<file path="src/rtl/pll_lock_ctrl.sv">
// rtl/pll_lock_ctrl.sv - acquisition/lock sequencer for the QPSK carrier PLL
// Optional lock statistics ports are added when PLL_LOCK_STATS_EN is defined.
module pll_lock_ctrl #(
    parameter int WIN_LOG2    = 4,
    parameter int FLUSH_CYC   = 16,
    parameter int LOCK_WINS   = 4,
    parameter int UNLOCK_WINS = 2,
    parameter int ACQ_TO_WINS = 64,
    parameter int MAX_RETRY   = 3
) (
    input  logic               i_clk,
    input  logic               i_rst_n,
    input  logic               i_enable,
    input  logic               i_err_vld,
    input  logic signed [15:0] i_err,
    input  logic [15:0]        i_lock_thr,
    input  logic [15:0]        i_unlock_thr,
`ifdef PLL_LOCK_STATS_EN
    output logic [15:0]        o_unlock_cnt,
    output logic [31:0]        o_acq_cycles,
`endif
    output logic               o_pll_rst_n,
    output logic               o_track_mode,
    output logic               o_locked,
    output logic [2:0]         o_state,
    output logic [15:0]        o_win_avg,
    output logic               o_win_vld
);
    localparam int ACW = 16 + WIN_LOG2;
    localparam int FLW = (FLUSH_CYC > 1) ? $clog2(FLUSH_CYC) : 1;
    localparam int GW  = $clog2(LOCK_WINS + 1);
    localparam int BW  = $clog2(UNLOCK_WINS + 1);
    localparam int TW  = $clog2(ACQ_TO_WINS + 1);
    localparam int RW  = $clog2(MAX_RETRY + 2);

    localparam logic [FLW-1:0] FLUSH_LAST = FLW'(FLUSH_CYC - 1);
    localparam logic [GW-1:0]  LOCK_C     = GW'(LOCK_WINS);
    localparam logic [BW-1:0]  UNLOCK_C   = BW'(UNLOCK_WINS);
    localparam logic [TW-1:0]  TO_C       = TW'(ACQ_TO_WINS);
    localparam logic [RW-1:0]  MAXR_C     = RW'(MAX_RETRY);

    typedef enum logic [2:0] {
        S_IDLE  = 3'd0,
        S_FLUSH = 3'd1,
        S_ACQ   = 3'd2,
        S_TRACK = 3'd3,
        S_FAIL  = 3'd4
    } state_t;

    state_t              state_q;
    logic                pll_rst_n_q;
    logic                track_q;
    logic                locked_q;
    logic [15:0]         win_avg_q;
    logic                win_vld_q;
    logic [FLW-1:0]      flush_cnt_q;
    logic [WIN_LOG2-1:0] smp_cnt_q;
    logic [ACW-1:0]      acc_q;
    logic [GW-1:0]       good_q;
    logic [BW-1:0]       bad_q;
    logic [TW-1:0]       win_cnt_q;
    logic [RW-1:0]       retry_q;

    logic [15:0]         err_u;
    logic [15:0]         err_abs_d;
    logic                take_d;
    logic                win_last_d;
    logic [ACW-1:0]      acc_sum_d;
    logic [GW-1:0]       good_nxt_d;
    logic [BW-1:0]       bad_nxt_d;
    logic [TW-1:0]       win_cnt_inc_d;
    logic [RW-1:0]       retry_inc_d;

    assign err_u = i_err;

    // -32768 has no positive twin in 16 bits, so it clamps rather than wraps
    always_comb begin
        err_abs_d     = err_u[15] ? 16'(~err_u + 16'd1) : err_u;
        if (err_u == 16'h8000) begin
            err_abs_d = 16'h7fff;
        end
        take_d        = i_err_vld && ((state_q == S_ACQ) || (state_q == S_TRACK));
        win_last_d    = take_d && (smp_cnt_q == {WIN_LOG2{1'b1}});
        acc_sum_d     = acc_q + ACW'(err_abs_d);
        good_nxt_d    = (win_avg_q < i_lock_thr)   ? good_q + GW'(1) : '0;
        bad_nxt_d     = (win_avg_q > i_unlock_thr) ? bad_q + BW'(1)  : '0;
        win_cnt_inc_d = win_cnt_q + TW'(1);
        retry_inc_d   = retry_q + RW'(1);
    end

    always_ff @(posedge i_clk or negedge i_rst_n) begin
        if (!i_rst_n) begin
            state_q     <= S_IDLE;
            pll_rst_n_q <= 1'b0;
            track_q     <= 1'b0;
            locked_q    <= 1'b0;
            win_avg_q   <= '0;
            win_vld_q   <= 1'b0;
            flush_cnt_q <= '0;
            smp_cnt_q   <= '0;
            acc_q       <= '0;
            good_q      <= '0;
            bad_q       <= '0;
            win_cnt_q   <= '0;
            retry_q     <= '0;
        end else if (!i_enable) begin
            state_q     <= S_IDLE;
            pll_rst_n_q <= 1'b0;
            track_q     <= 1'b0;
            locked_q    <= 1'b0;
            win_vld_q   <= 1'b0;
            flush_cnt_q <= '0;
            smp_cnt_q   <= '0;
            acc_q       <= '0;
            good_q      <= '0;
            bad_q       <= '0;
            win_cnt_q   <= '0;
            retry_q     <= '0;
        end else begin
            win_vld_q <= 1'b0;
            case (state_q)
                S_IDLE: begin
                    state_q     <= S_FLUSH;
                    retry_q     <= '0;
                    flush_cnt_q <= '0;
                end
                S_FLUSH: begin
                    smp_cnt_q <= '0;
                    acc_q     <= '0;
                    good_q    <= '0;
                    bad_q     <= '0;
                    win_cnt_q <= '0;
                    if (flush_cnt_q == FLUSH_LAST) begin
                        state_q     <= S_ACQ;
                        pll_rst_n_q <= 1'b1;
                        flush_cnt_q <= '0;
                    end else begin
                        flush_cnt_q <= flush_cnt_q + FLW'(1);
                    end
                end
                S_ACQ, S_TRACK: begin
                    if (take_d) begin
                        if (win_last_d) begin
                            win_avg_q <= acc_sum_d[ACW-1:WIN_LOG2];
                            win_vld_q <= 1'b1;
                            acc_q     <= '0;
                            smp_cnt_q <= '0;
                        end else begin
                            acc_q     <= acc_sum_d;
                            smp_cnt_q <= smp_cnt_q + WIN_LOG2'(1);
                        end
                    end
                    // Evaluation runs on the cycle the new average is presented
                    if (win_vld_q && (state_q == S_ACQ)) begin
                        good_q    <= good_nxt_d;
                        win_cnt_q <= win_cnt_inc_d;
                        if (good_nxt_d == LOCK_C) begin
                            state_q  <= S_TRACK;
                            track_q  <= 1'b1;
                            locked_q <= 1'b1;
                            retry_q  <= '0;
                            bad_q    <= '0;
                        end else if (win_cnt_inc_d == TO_C) begin
                            retry_q     <= retry_inc_d;
                            pll_rst_n_q <= 1'b0;
                            flush_cnt_q <= '0;
                            state_q     <= (retry_inc_d <= MAXR_C) ? S_FLUSH : S_FAIL;
                        end
                    end else if (win_vld_q) begin
                        bad_q <= bad_nxt_d;
                        if (bad_nxt_d == UNLOCK_C) begin
                            state_q     <= S_FLUSH;
                            flush_cnt_q <= '0;
                            pll_rst_n_q <= 1'b0;
                            track_q     <= 1'b0;
                            locked_q    <= 1'b0;
                        end
                    end
                end
                default: begin
                    state_q     <= S_FAIL;
                    pll_rst_n_q <= 1'b0;
                    track_q     <= 1'b0;
                    locked_q    <= 1'b0;
                end
            endcase
        end
    end

    assign o_pll_rst_n  = pll_rst_n_q;
    assign o_track_mode = track_q;
    assign o_locked     = locked_q;
    assign o_state      = state_q;
    assign o_win_avg    = win_avg_q;
    assign o_win_vld    = win_vld_q;

`ifdef PLL_LOCK_STATS_EN
    state_t      prev_q;
    logic [15:0] unlock_cnt_q;
    logic [31:0] acq_run_q;
    logic [31:0] acq_cycles_q;

    // Transitions are seen one clock late via prev_q; only i_rst_n clears these
    always_ff @(posedge i_clk or negedge i_rst_n) begin
        if (!i_rst_n) begin
            prev_q       <= S_IDLE;
            unlock_cnt_q <= '0;
            acq_run_q    <= '0;
            acq_cycles_q <= '0;
        end else begin
            prev_q <= state_q;
            if (state_q != S_ACQ) begin
                acq_run_q <= '0;
            end else if (acq_run_q != '1) begin
                acq_run_q <= acq_run_q + 32'd1;
            end
            if ((state_q == S_TRACK) && (prev_q == S_ACQ)) begin
                acq_cycles_q <= acq_run_q;
            end
            if ((state_q == S_FLUSH) && (prev_q == S_TRACK) && (unlock_cnt_q != '1)) begin
                unlock_cnt_q <= unlock_cnt_q + 16'd1;
            end
        end
    end

    assign o_unlock_cnt = unlock_cnt_q;
    assign o_acq_cycles = acq_cycles_q;
`endif

endmodule

</file>
<file path="config.mk">
export PLATFORM = ihp-sg13g2
export DESIGN_NAME = pll_lock_ctrl
export DESIGN_NICKNAME = d
export VERILOG_FILES = /design/src/rtl/pll_lock_ctrl.sv
export SDC_FILE = /design/constraint.sdc
export NUM_CORES = 1
export LEC_CHECK = 0
export BUFFER_PORTS_ARGS = -buffer_cell sg13g2_buf_2
export CORE_UTILIZATION = 50
export DETAILED_ROUTE_END_ITERATION = 16
export PLACE_DENSITY = 0.73
export SLEW_MARGIN = 20
export SYNTH_ARGS = -nofsm -noshare
export SYNTH_HDL_FRONTEND = slang
export SYNTH_SLANG_ARGS = --single-unit
export TNS_END_PERCENT = 30
</file>
<file path="constraint.sdc">
create_clock -name i_clk -period 3.14 [get_ports i_clk]
set_clock_uncertainty 0.05 [all_clocks]
set_input_delay 0.157 -clock i_clk [delete_from_list [all_inputs] [get_ports i_clk]]
set_output_delay 0.157 -clock i_clk [all_outputs]
set_load 0.01 [all_outputs]
</file>
==> metrics.md, run 1 <==
| Metric | Value |
|---|---|
| Fillers | `1011` |
| Final min period | `around 2.7 ns` |
| RSZ-0062 raised after global routing | `no` |
| Final WL | `18.0 mm` |
| Post-Syn Instances | `715` |
| Share of cells above drive strength 1 | `between 10% and 20%` |
| Worst skew pair latency | `~0.33 ns` |
| Mux cell area share after synthesis | `less than 1%` |
| Status | `complete, but fails checks` |
| Critical Path Sink Type | `flip-flop` |
| Top FF cell, synth | `dfrbpq_1` |
| Clk slew on worst S/H paths | `approximately 0.030 ns` |
| Yosys reg bits | `between 60 and 70` |
| All-Layer GR Usage | `between 8 and 9%` |
| Mean area per synthesized cell | `approximately 13 um2` |
| CTS max path bufs | `2` |
| H-tree depth | `4` |
| Pin count of the biggest net entering global routing | `17` |
| Syn nets | `767` |
| First-pass GRT wire length | `29.8 mm` |
| Routed Antenna Nets | `0` |
| Most frequent CP cell | `o21ai_1` |
| Worst setup path category | `flip-flop to flip-flop` |
| Post-synthesis xor/xnor area fraction | `7.05%` |
| Number of buffers added on ports | `74` |
| CP max stage cell | `a221oi_1` |
| Max-slew violations | `0` |
| CP Max Fanout | `8` |
| Via density | `6.28` |
| Fmax | `0.368 GHz` |
| Vias in the first global route | `5051` |
| Largest family of logic cells by synthesized area | `simple AND/OR/NAND/NOR gates` |
| Total CTS buffers | `17` |
| Synth cell types | `34` |
| Root buf cell | `buf_4` |
| Maximum capacitance violations | `0` |
| Peak VDD IR | `5.03 mV` |
| Seq/Total Area, Yosys | `34.3%` |
| Hpwl dp | `14.6 mm` |
| Fin. Hold Viols | `0` |
| Clock sink count | `65` |
| Final setup vio count | `0` |
| Post-Synthesis Cell Area | `9270 um2` |
| Metal3 Use GR | `13.9%` |
| Nets | `855` |
| Grt Metal2 use | `just over 20%` |
| Antenna Cells | `0` |
| Pleak | `525 nW` |
| PwrDens | `191 nW/um2` |
| Fin cells | `roughly 820` |
| Dpl cells | `782` |
| Synth cell count leaders | `113 x o21ai_1, 91 x nand2_1, 65 x dfrbpq_1` |
| Post-CTS setup buffers | `0` |
| Metal4 Use GR | `less than 1%` |
| Drc violations | `0` |
| Simple-gate share of the synthesized area | `30.1%` |
| Total grt overflow | `0` |
| Count leader, synth | `o21ai_1` |
| Initial DRC count | `314` |
| Area grow syn2layout | `11.7%` |
| GR peak layer | `Metal2` |
| Top cell type's share of synthesized area | `roughly a third` |
| Horiz. Die Dim | `171 um` |
| Total Die Area | `29300 um2` |
| Worst-Margin Slew | `about 0.43 ns` |
| Area of the multi-input gates | `5530 um2` |
| Failing checks | `fanout limit` |
| Register area | `3180 um2` |
| DRT Pass-1 Iters | `4` |
| Synth area leaders | `dfrbpq_1 34%, o21ai_1 11%, nand2_1 7.1%` |
| Drt wl/cell | `22.1 um` |
| N_taps | `0` |
| GPL Wtd Cong | `0.490` |
| CTS tree | `done` |
| Core ar. | `18000 um2` |
| Period utilisation layout | `slightly below 90%` |
| Critical Path AT | `2.88 ns` |
| YS warnings | `1` |
| Compound-Gate Fraction of Synth Area | `22.0%` |
| Initial Util | `51.6%` |
| Hold Path Class | `input pin to flip-flop` |
| I/O pin count | `75` |
| Die Ht | `171 um` |
| Initial antenna violation count | `0` |
| Max-fanout violation count | `1` |
| Setup_tns | `0 ns` |
| Row Count | `35` |
| Worst Path Required | `about 3.3 ns` |
| Worst rel slew slack | `82.8%` |
| Critical Path, Cell by Cell | `nor2_1 -> or3_1 -> nand4_1 -> o21ai_1 -> nand3_1 -> a221oi_1 -> o21ai_1 -> nor3_2 -> nor2_2 -> a221oi_1 -> o21ai_1 -> nand3_1 -> a21o_1 -> a21o_1` |
| CP Launch Type | `flip-flop` |
| Synth area leader | `dfrbpq_1` |
| Slowest stage delay, CP | `approximately 0.29 ns` |
| Vias | `5126` |
[power breakdown]
group	switching (mW)	total, mW	internal (mW)
combinational	0.121	0.203	0.0819
sequential	0.00372	1.13	1.13
clock	0.242	0.640	0.397
[final timing paths]
check	start	to	slack (ns)	depth (start not counted)
hold / removal	i_err[1]	acc_q[1]$_DFFE_PN0P_	0.12	4
min in group asynchronous	i_rst_n	bad_q[1]$_DFFE_PN0P_	0.36	2
hold reg to reg	win_cnt_q[4]$_DFFE_PN0P_	win_cnt_q[4]$_DFFE_PN0P_	0.24	1
setup reg to reg	acc_q[0]$_DFFE_PN0P_	acc_q[16]$_DFFE_PN0P_	0.43	14
setup / recovery	acc_q[0]$_DFFE_PN0P_	acc_q[16]$_DFFE_PN0P_	0.43	14
max in group asynchronous	i_rst_n	o_win_vld$_DFF_PN0_	1.88	6
[registers in the layout, summed over array words and instances, names as in the netlist]
signal       flops
acc_q           20
o_win_avg       16
win_cnt_q        7
flush_cnt_q      4
smp_cnt_q        4
good_q           3
o_state          3
retry_q          3
bad_q            2
o_locked         1
o_pll_rst_n      1
o_win_vld        1
[timing repair]
action / CTS / global route
resized for setup: 0 / 0
hold buffers: 2 / 0
endpoints found under the hold margin: 3 / 0
[area by class of cell]
type                    instances  share of cell area, %
multi-input cells             569                   53.4
inverters                      41                   2.16
flip-flops and latches         65                   30.8
clock inverters                15                  0.789
clock buffers                  17                   3.78
repair buffers                109                   9.11
[metal layers]
layer	vias up	wire, um
Metal5	-	22
Metal4	4	637
Metal3	133	8320
Metal2	2294	9060
Metal1	2695	-
[cells in the final DEF, fill, tap and decap left out, types with 2 or more instances in the layout]
| cell type | netlist | layout |
|---|---|---|
| o21ai_1 | 113 | 113 |
| nand2_1 | 91 | 91 |
| buf_2 | 7 | 74 |
| dfrbpq_1 | 65 | 65 |
| inv_1 | 41 | 56 |
| a21oi_1 | 48 | 48 |
| nor2_1 | 46 | 46 |
| buf_1 | 30 | 33 |
| xnor2_1 | 32 | 32 |
| nand2b_1 | 30 | 30 |
| a21o_1 | 27 | 27 |
| nor3_1 | 24 | 24 |
| nand3_1 | 22 | 22 |
| and2_1 | 19 | 19 |
| nor2b_1 | 18 | 18 |
| buf_8 | 1 | 16 |
| or2_1 | 14 | 14 |
| xor2_1 | 13 | 13 |
| nand4_1 | 13 | 13 |
| a221oi_1 | 10 | 10 |
| nor4_1 | 8 | 8 |
| a22oi_1 | 8 | 8 |
| nand3b_1 | 7 | 7 |
| or3_1 | 4 | 4 |
| nor3_2 | 4 | 4 |
| and4_1 | 3 | 3 |
| and3_2 | 3 | 3 |
| or4_1 | 3 | 3 |
| and3_1 | 3 | 3 |
| mux2_1 | 3 | 3 |
| dlygate4sd3_1 | 0 | 2 |
[stage by stage]
step | hold slack (ns) | worst slack [ns] | total power [mW] | utilization [%] | instance area (um2)
after floorplan | 0.204 | 0.711 | 1.27 | - | 9270
after global placement | 0.226 | 0.333 | 1.33 | 54.8 | 9850
after detailed placement | 0.238 | 0.233 | 1.34 | 54.8 | 9850
after CTS | 0.0968 | 0.438 | 1.98 | 57.6 | 10400
after global routing | 0.101 | 0.158 | 2.05 | 57.6 | 10400
final | 0.117 | 0.426 | 1.97 | 57.6 | 10400
[critical path: cells and delay by family, from the launching register on]
family	cells	cell delay, ns
compound gates	7	1.29
flops	1	0.23
simple gates	7	1.05
[cells by family (layout without fill, tap and decap cells)]
logic type	after synthesis	after routing
AO/OA/AOI/OAI	206	206
XOR/XNOR	45	45
buffers and inverters	81	182
flip-flops	65	65
multiplexers	3	3
AND/OR/NAND/NOR	315	315
Note: power is estimated with default switching activity, not from simulation.
==> run 2: changes to the inputs <==
--- a/config.mk
+++ b/config.mk
@@ -8,6 +8,8 @@
 export BUFFER_PORTS_ARGS = -buffer_cell sg13g2_buf_2
 export CORE_UTILIZATION = 50
 export DETAILED_ROUTE_END_ITERATION = 16
+export GPL_TIMING_DRIVEN = 0
+export HOLD_SLACK_MARGIN = 0.08
 export PLACE_DENSITY = 0.73
 export SLEW_MARGIN = 20
 export SYNTH_ARGS = -nofsm -noshare
==> constraint.sdc (replaced) <==
create_clock -name i_clk -period 3.2 [get_ports i_clk]
set_clock_uncertainty 0.05 [all_clocks]
set_input_delay 0.16 -clock i_clk [delete_from_list [all_inputs] [get_ports i_clk]]
set_output_delay 0.16 -clock i_clk [all_outputs]
set_load 0.01 [all_outputs]
==> run 2 against run 1 <==
The flow still finishes with violations (fanout limit). Combinational power increased by 3%. Critical path type is now input pin to flip-flop. Utilization up 1.4 points. Power decreased by 1.1%. Largest power group unchanged. Wire length rose by 9.3%. Die area is the same. Clock power is 0.9% lower.
==> metrics.md, run 2 (synthesized netlist as in run 1, its figures left out) <==
| Metric | Value |
|---|---|
| Antenna Cells | `0 (unchanged)` |
| Length of routed wiring on Metal2 | `9.78 mm (+7.9%)` |
| WL Metal3 | `8.89 mm (+6.9%)` |
| First-pass GRT wire length | `31.5 mm (+6.0%)` |
| Final WL | `19.7 mm (+9.3%)` |
| Failing checks | `fanout limit` |
| Fmax | `roughly 0.36 GHz` |
| Maximum capacitance violations | `0 (unchanged)` |
| Vias | `5367 (+4.7%)` |
| Total grt overflow | `0 (unchanged)` |
| Internal cell power | `1.58 mW (-1.6%)` |
| Peak VDD IR | `5.89 mV (+17%)` |
| All-Layer GR Usage | `9.03% (+0.60 points)` |
| Critical Path Sink Type | `flip-flop` |
| Via density | `6.33 (+0.75%)` |
| Metal4 wire len | `1.03 mm (+62%)` |
| Routed Antenna Nets | `0 (unchanged)` |
| Area grow syn2layout | `14.5%` |
| Commonest cells after routing, fill and taps aside | `113 x o21ai_1, 91 x nand2_1, 77 x buf_2, 65 x dfrbpq_1, 60 x buf_1` |
| Reg2reg end | `acc_q[16]$_DFFE_PN0P_` |
| Final setup vio count | `0 (unchanged)` |
| Worst-Margin Slew | `0.451 ns (+0.0211 ns)` |
| Max-fanout violation count | `1 (unchanged)` |
| Worst Path Required | `3.37 ns (+0.07 ns)` |
| Worst reg2reg path startpoint | `acc_q[1]$_DFFE_PN0P_` |
| Period utilisation layout | `86.2%` |
| Share of cells above drive strength 1 | `12.6% (+0.24 points)` |
| Fin. Hold Viols | `0 (unchanged)` |
| Clk slew on worst S/H paths | `0.03 ns (about the same)` |
| Initial Util | `51.6% (unchanged)` |
| Setup_tns | `0 ns (unchanged)` |
| CTS max path bufs | `2 (unchanged)` |
| Post-layout util | `59.1% (+1.4 points)` |
| Crit. Startpoint | `i_err[1]` |
| Horiz. Die Dim | `171 um (unchanged)` |
| Core ar. | `18000 um2 (unchanged)` |
| Pin count of the biggest net entering global routing | `17 (unchanged)` |
| DRT Pass-1 Iters | `5 (+1)` |
| CP Max Fanout | `8 (unchanged)` |
| Critical Path AT | `2.92 ns (+0.04 ns)` |
| Max-slew violations | `0 (unchanged)` |
| Commonest non-fill, non-tap cell in the layout | `o21ai_1` |
| PwrDens | `184 nW/um2 (-3.5%)` |
| Initial antenna violation count | `0 (unchanged)` |
| Drt wl/cell | `23.2 um (+5.1%)` |
| Drc violations | `0 (unchanged)` |
| Pleak | `511 nW (-2.6%)` |
| Largest register FFs | `20 (unchanged)` |
| CTS tree | `done` |
| Status | `complete, but fails checks` |
| N_taps | `0 (unchanged)` |
| Worst rel slew slack | `82.0% (-0.84 points)` |
| GPL Wtd Cong | `0.491 (about the same)` |
| Biggest register | `acc_q` |
| Nets | `887 (+3.7%)` |
| Die Ht | `171 um (unchanged)` |
| Combinational power share | `10.7% (+0.4 points)` |
| CP Launch Type | `input pin` |
| Hold Path Class | `input pin to async pin` |
| Worst r2r path cells | `15 (+1)` |
| Number of buffers added on ports | `70 (-5.4%)` |
| Clock sink count | `65 (unchanged)` |
| Hpwl dp | `16.1 mm (+10%)` |
| Fillers | `1009 (-0.20%)` |
| Final min period | `between 2 and 3 ns` |
| Seq pwr share | `56.8% (-0.5 points)` |
| Root buf cell | `buf_4` |
| H-tree depth | `4 (unchanged)` |
| NetSw | `370 uW (+0.92%)` |
| Row Count | `35 (unchanged)` |
| R2R Setup Slk | `0.45 ns (+0.02 ns)` |
| Switching Share | `19.0% (+0.38 points)` |
| Total CTS buffers | `17 (unchanged)` |
| Total Die Area | `29300 um2 (unchanged)` |
| Initial DRC count | `367 (+17%)` |
| I/O pin count | `75 (unchanged)` |
| PostCTS Resize Cnt | `0 (unchanged)` |
| Worst setup path category | `input pin to flip-flop` |
| Clk network pwr share | `32.5% (about the same)` |
| Worst skew pair latency | `0.33 ns (about the same)` |
| RSZ-0062 raised after global routing | `no` |
| Vias in the first global route | `5400 (+6.9%)` |
[run 2: cell count changes in the layout (fill, tap and decap cells not counted), sizes merged]
cell and change:
buf +33, dlygate4sd3 -1
[run 2: how the worst max path moves through the flow]
stage | end | slack [ns] | depth (start not counted)
after floorplan | acc_q[18]$_DFFE_PN0P_ | 0.77 | 17
final | acc_q[18]$_DFFE_PN0P_ | 0.44 | 19
after detailed placement | acc_q[18]$_DFFE_PN0P_ | 0.16 | 19
after global routing | acc_q[15]$_DFFE_PN0P_ | 0.21 | 15
after CTS | acc_q[16]$_DFFE_PN0P_ | 0.48 | 15
after global placement | acc_q[18]$_DFFE_PN0P_ | 0.37 | 16
[run 2: power by group through the flow]
stage                     registers [mW]  logic [mW]  clock network, mW
after floorplan                     1.12       0.128                  0
after global placement              1.12       0.191                  0
after detailed placement            1.12       0.206                  0
after CTS                           1.11       0.208              0.641
after global routing                1.11       0.231              0.681
final                               1.11       0.209              0.634
[run 2: metal layers]
layer / up-vias / part of all wire, % / GRT usage [%]
Metal5: - / 0.036 / 0
Metal4: 3 / 5.2 / 0.481
Metal3: 190 / 45 / 14.4
Metal2: 2404 / 50 / 22.1
Metal1: 2770 / - / -
[run 2: cell type report]
| type | count | area [um2] | share of cell area (%) |
|---|---|---|---|
| Multi-Input combinational cell | 569 | 5530 | 52.1 |
| Sequential cell | 65 | 3180 | 30.0 |
| Timing Repair Buffer | 101 | 869 | 8.19 |
| Clock buffer | 17 | 392 | 3.69 |
| Buffer | 40 | 334 | 3.15 |
| Inverter | 41 | 223 | 2.10 |
| Clock inverter | 15 | 81.6 | 0.769 |
[run 2: timing repair]
item | CTS | global route
hold endpoints to repair | 2 | 0
hold buffers | 1 | 0
setup buffers | 0 | 0
[run 2: worst max-delay path: stages]
cell and delay [ns]:
buf_4 0.06, buf_1 0.14, or4_1 0.18, buf_2 0.08
buf_1 0.14, o21ai_1 0.14, a221oi_1 0.13, o21ai_1 0.10
buf_1 0.15, nor3_1 0.06, or4_1 0.22, o21ai_1 0.11
nor3_2 0.06, nor2_2 0.16, a221oi_1 0.20, o21ai_1 0.28
nand4_1 0.26, a21o_1 0.17, a21o_1 0.11
[run 2: stage by stage]
| stage | cells | instance area [um2] | power, mW | setup WS [ns] | hold WS, ns |
|---|---|---|---|---|---|
| 6_report | 848 | 10600 | 1.95 | 0.443 | 0.115 |
| 5_1_grt | 848 | 10600 | 2.02 | 0.210 | 0.102 |
| 4_1_cts | 848 | 10600 | 1.96 | 0.479 | 0.104 |
| 3_5_place_dp | 815 | 10100 | 1.32 | 0.157 | 0.232 |
| 3_3_place_gp | 785 | 9910 | 1.31 | 0.375 | 0.225 |
| 2_1_floorplan | 715 | 9270 | 1.25 | 0.768 | 0.207 |
==> run 3: changes to the inputs <==
--- a/config.mk
+++ b/config.mk
@@ -6,11 +6,11 @@
 export NUM_CORES = 1
 export LEC_CHECK = 0
 export BUFFER_PORTS_ARGS = -buffer_cell sg13g2_buf_2
-export CORE_UTILIZATION = 50
+export CORE_UTILIZATION = 35
 export DETAILED_ROUTE_END_ITERATION = 16
 export GPL_TIMING_DRIVEN = 0
 export HOLD_SLACK_MARGIN = 0.08
-export PLACE_DENSITY = 0.73
+export PLACE_DENSITY = 0.55
 export SLEW_MARGIN = 20
 export SYNTH_ARGS = -nofsm -noshare
 export SYNTH_HDL_FRONTEND = slang
==> run 3 against run 2 <==
The flow still finishes with violations (fanout limit). First-iteration DRC count decreased by 26%. Cell area up 3.3%. Register-to-register slack better by 0.07 ns. Utilization decreased by 16 points. Global-route usage down 2.0 points. Setup slack got worse by 0.032 ns. Wire length grew 3.9%. Non-clock buffer count fell by 1. Critical path depth unchanged. Clock power grew 69%. Combinational power is essentially flat. Final cell count is 0.12% lower.
==> metrics.md, run 3 (synthesized netlist as in run 1, its figures left out) <==
| Metric | Value |
|---|---|
| Status | `complete, but fails checks` |
| Failing checks | `fanout limit` |
| Commonest cells after routing, fill and taps aside | `113 x o21ai_1, 91 x nand2_1, 77 x buf_2, 65 x dfrbpq_1, 59 x buf_1` |
| Reg2reg end | `acc_q[16]$_DFFE_PN0P_` |
| H-tree depth | `4 (unchanged)` |
| PwrDens | `218 nW/um2 (+18%)` |
| DRT Pass-1 Iters | `4 (-1)` |
| Total grt overflow | `0 (unchanged)` |
| Worst Path Required | `3.32 ns (-0.05 ns)` |
| Row Count | `42 (+20%)` |
| Max-slew violations | `0 (unchanged)` |
| Crit. Startpoint | `i_err[1]` |
| Antenna Cells | `0 (unchanged)` |
| Root buf cell | `buf_8` |
| Internal cell power | `1.95 mW (+24%)` |
| CP max stage cell | `o21ai_1` |
| Area grow syn2layout | `18.3%` |
| Total Die Area | `39100 um2 (+33%)` |
| First-pass GRT wire length | `32.6 mm (+3.4%)` |
| Worst r2r path cells | `15 (unchanged)` |
| Fin. Hold Viols | `0 (unchanged)` |
| CP Launch Type | `input pin` |
| Register area | `3180 um2 (unchanged)` |
| Via density | `6.24 (-1.4%)` |
| Maximum capacitance violations | `0 (unchanged)` |
| Worst skew pair latency | `0.30 ns (-0.03 ns)` |
| Clk slew on worst S/H paths | `0.03 ns (about the same)` |
| Horiz. Die Dim | `198 um (+16%)` |
| Worst-Margin Slew | `0.457 ns (+0.00609 ns)` |
| Seq pwr share | `46.5% (-10 points)` |
| CTS tree | `done` |
| Hpwl dp | `16.6 mm (+3.2%)` |
| Die Ht | `198 um (+16%)` |
| Switching Share | `18.1% (-0.83 points)` |
| Vias in the first global route | `5297 (-1.9%)` |
| Worst rel slew slack | `81.8% (-0.24 points)` |
| Biggest register | `acc_q` |
| Post-route worst setup slack | `0.411 ns (-0.0317 ns)` |
| Most frequent CP cell | `o21ai_1` |
| I/O pin count | `75 (unchanged)` |
| Period utilisation layout | `87.1% (+0.99 points)` |
| R2R Setup Slk | `0.52 ns (+0.07 ns)` |
| CP endpoint | `acc_q[16]$_DFFE_PN0P_` |
| N_taps | `0 (unchanged)` |
| Delay-heaviest family, CP | `compound AO/OA/AOI/OAI gates` |
| Final min period | `2.79 ns (+0.0317 ns)` |
| Hold Path Class | `input pin to flip-flop` |
| Routed Antenna Nets | `0 (unchanged)` |
| Initial Util | `36.0% (-16 points)` |
| Slowest stage delay, CP | `0.28 ns (about the same)` |
| RSZ-0062 raised after global routing | `no` |
| Setup_tns | `0 ns (unchanged)` |
| NetSw | `433 uW (+17%)` |
| Combinational power share | `8.7% (-2.0 points)` |
| CP Max Fanout | `8 (unchanged)` |
| Fin cells | `847 (-0.12%)` |
| Final WL | `20.5 mm (+3.9%)` |
| Core ar. | `25800 um2 (+43%)` |
| Critical Path AT | `2.91 ns (about the same)` |
| Drc violations | `0 (unchanged)` |
| Dpl cells | `814 (-0.12%)` |
| Worst hold path stage count | `4` |
| Initial DRC count | `273 (-26%)` |
| Pin count of the biggest net entering global routing | `17 (unchanged)` |
| Share of cells above drive strength 1 | `12.6% (+0.015 points)` |
| Worst reg2reg path startpoint | `acc_q[4]$_DFFE_PN0P_` |
| Pleak | `979 nW (+92%)` |
| Fmax | `0.359 GHz (-1.1%)` |
| Total CTS buffers | `17 (unchanged)` |
| Commonest non-fill, non-tap cell in the layout | `o21ai_1` |
| Area of the multi-input gates | `5530 um2 (unchanged)` |
| Peak VDD IR | `8.04 mV (+36%)` |
| Nets | `886 (-0.11%)` |
| Final setup vio count | `0 (unchanged)` |
| Clk network pwr share | `44.8% (+12 points)` |
| Number of buffers added on ports | `70 (unchanged)` |
| Worst path depth | `19 (unchanged)` |
| Worst path bufs/invs | `5 (unchanged)` |
| Post-layout util | `42.6% (-16 points)` |
| Clock sink count | `65 (unchanged)` |
| Critical Path Sink Type | `flip-flop` |
| Largest register FFs | `20 (unchanged)` |
| Post-CTS setup buffers | `0 (unchanged)` |
| CTS max path bufs | `2 (unchanged)` |
| PostCTS Resize Cnt | `0 (unchanged)` |
| Pre-CTS setup slack | `0.124 ns (-0.0323 ns)` |
| Fillers | `1623 (+61%)` |
| Initial antenna violation count | `0 (unchanged)` |
| Vias | `5284 (-1.5%)` |
| Worst setup path category | `input pin to flip-flop` |
| GPL Wtd Cong | `0.509 (+3.8%)` |
| All-Layer GR Usage | `7.04% (-2.0 points)` |
| Max-fanout violation count | `1 (unchanged)` |
| Drt wl/cell | `24.2 um (+4.0%)` |
| Critical Path, Cell by Cell | `buf_4 -> buf_1 -> or4_1 -> buf_2 -> buf_1 -> o21ai_1 -> a221oi_1 -> o21ai_1 -> buf_1 -> nor3_1 -> or4_1 -> o21ai_1 -> nor3_2 -> nor2_2 -> a221oi_1 -> o21ai_1 -> nand3_1 -> a21o_1 -> a21o_1` |
## run 3: cell types whose count changed in the layout (fill, tap and decap cells not counted)
cell | previous run | this run
buf_16 | 0 | 16
buf_4 | 3 | 2
buf_8 | 17 | 2
buf_1 | 60 | 59
## run 3: stage by stage
stage	instance area [um2]	hold WS [ns]	power [mW]
finish	11000	0.126	2.39
global route	11000	0.122	2.47
CTS	11000	0.108	2.40
detailed placement	10100	0.229	1.33
global placement	9910	0.226	1.32
floorplan	9270	0.207	1.25
## run 3: how the worst min path moves through the flow
stage	end	slack, ns	startpoint
after floorplan	acc_q[0]$_DFFE_PN0P_	0.21	i_rst_n
after global placement	o_pll_rst_n$_DFFE_PN0P_	0.23	o_pll_rst_n$_DFFE_PN0P_
after detailed placement	o_pll_rst_n$_DFFE_PN0P_	0.23	o_pll_rst_n$_DFFE_PN0P_
after CTS	acc_q[1]$_DFFE_PN0P_	0.11	i_err[1]
after global routing	acc_q[1]$_DFFE_PN0P_	0.12	i_err[1]
final	acc_q[1]$_DFFE_PN0P_	0.13	i_err[1]
## run 3: power groups by stage
| stage | logic, mW | registers, mW | clock network [mW] |
|---|---|---|---|
| 2_1_floorplan | 0.128 | 1.12 | 0 |
| 3_3_place_gp | 0.197 | 1.12 | 0 |
| 3_5_place_dp | 0.208 | 1.12 | 0 |
| 4_1_cts | 0.210 | 1.11 | 1.08 |
| 5_1_grt | 0.234 | 1.11 | 1.12 |
| 6_report | 0.209 | 1.11 | 1.07 |
## run 3: layer usage
metal / track usage [%] / wire (um) / up-vias
Metal3: 11.5 / 9390 / 108
Metal1: - / - / 2765
Metal2: 17.2 / 10500 / 2411
Metal5: 0 / 0 / -
Metal4: 0.0567 / 611 / 0
## run 3: what timing repair did
action | in CTS | in global routing
hold buffers | 1 | 0
setup endpoints to repair | 0 | 0
endpoints found under the hold margin | 2 | 0
## run 3: final cells by class
class | instances | share of cell area (%)
clock buffers | 17 | 6.83
multi-input cells | 569 | 50.4
flip-flops and latches | 65 | 29.0
clock inverters | 15 | 0.745
inverters | 41 | 2.04
repair buffers | 100 | 7.86
plain buffers | 40 | 3.04
## run 3: worst min-delay path: stages
cell and delay [ns]:
buf_4 0.07, a221oi_1 0.09, nand3_1 0.05, nand3b_1 0.07
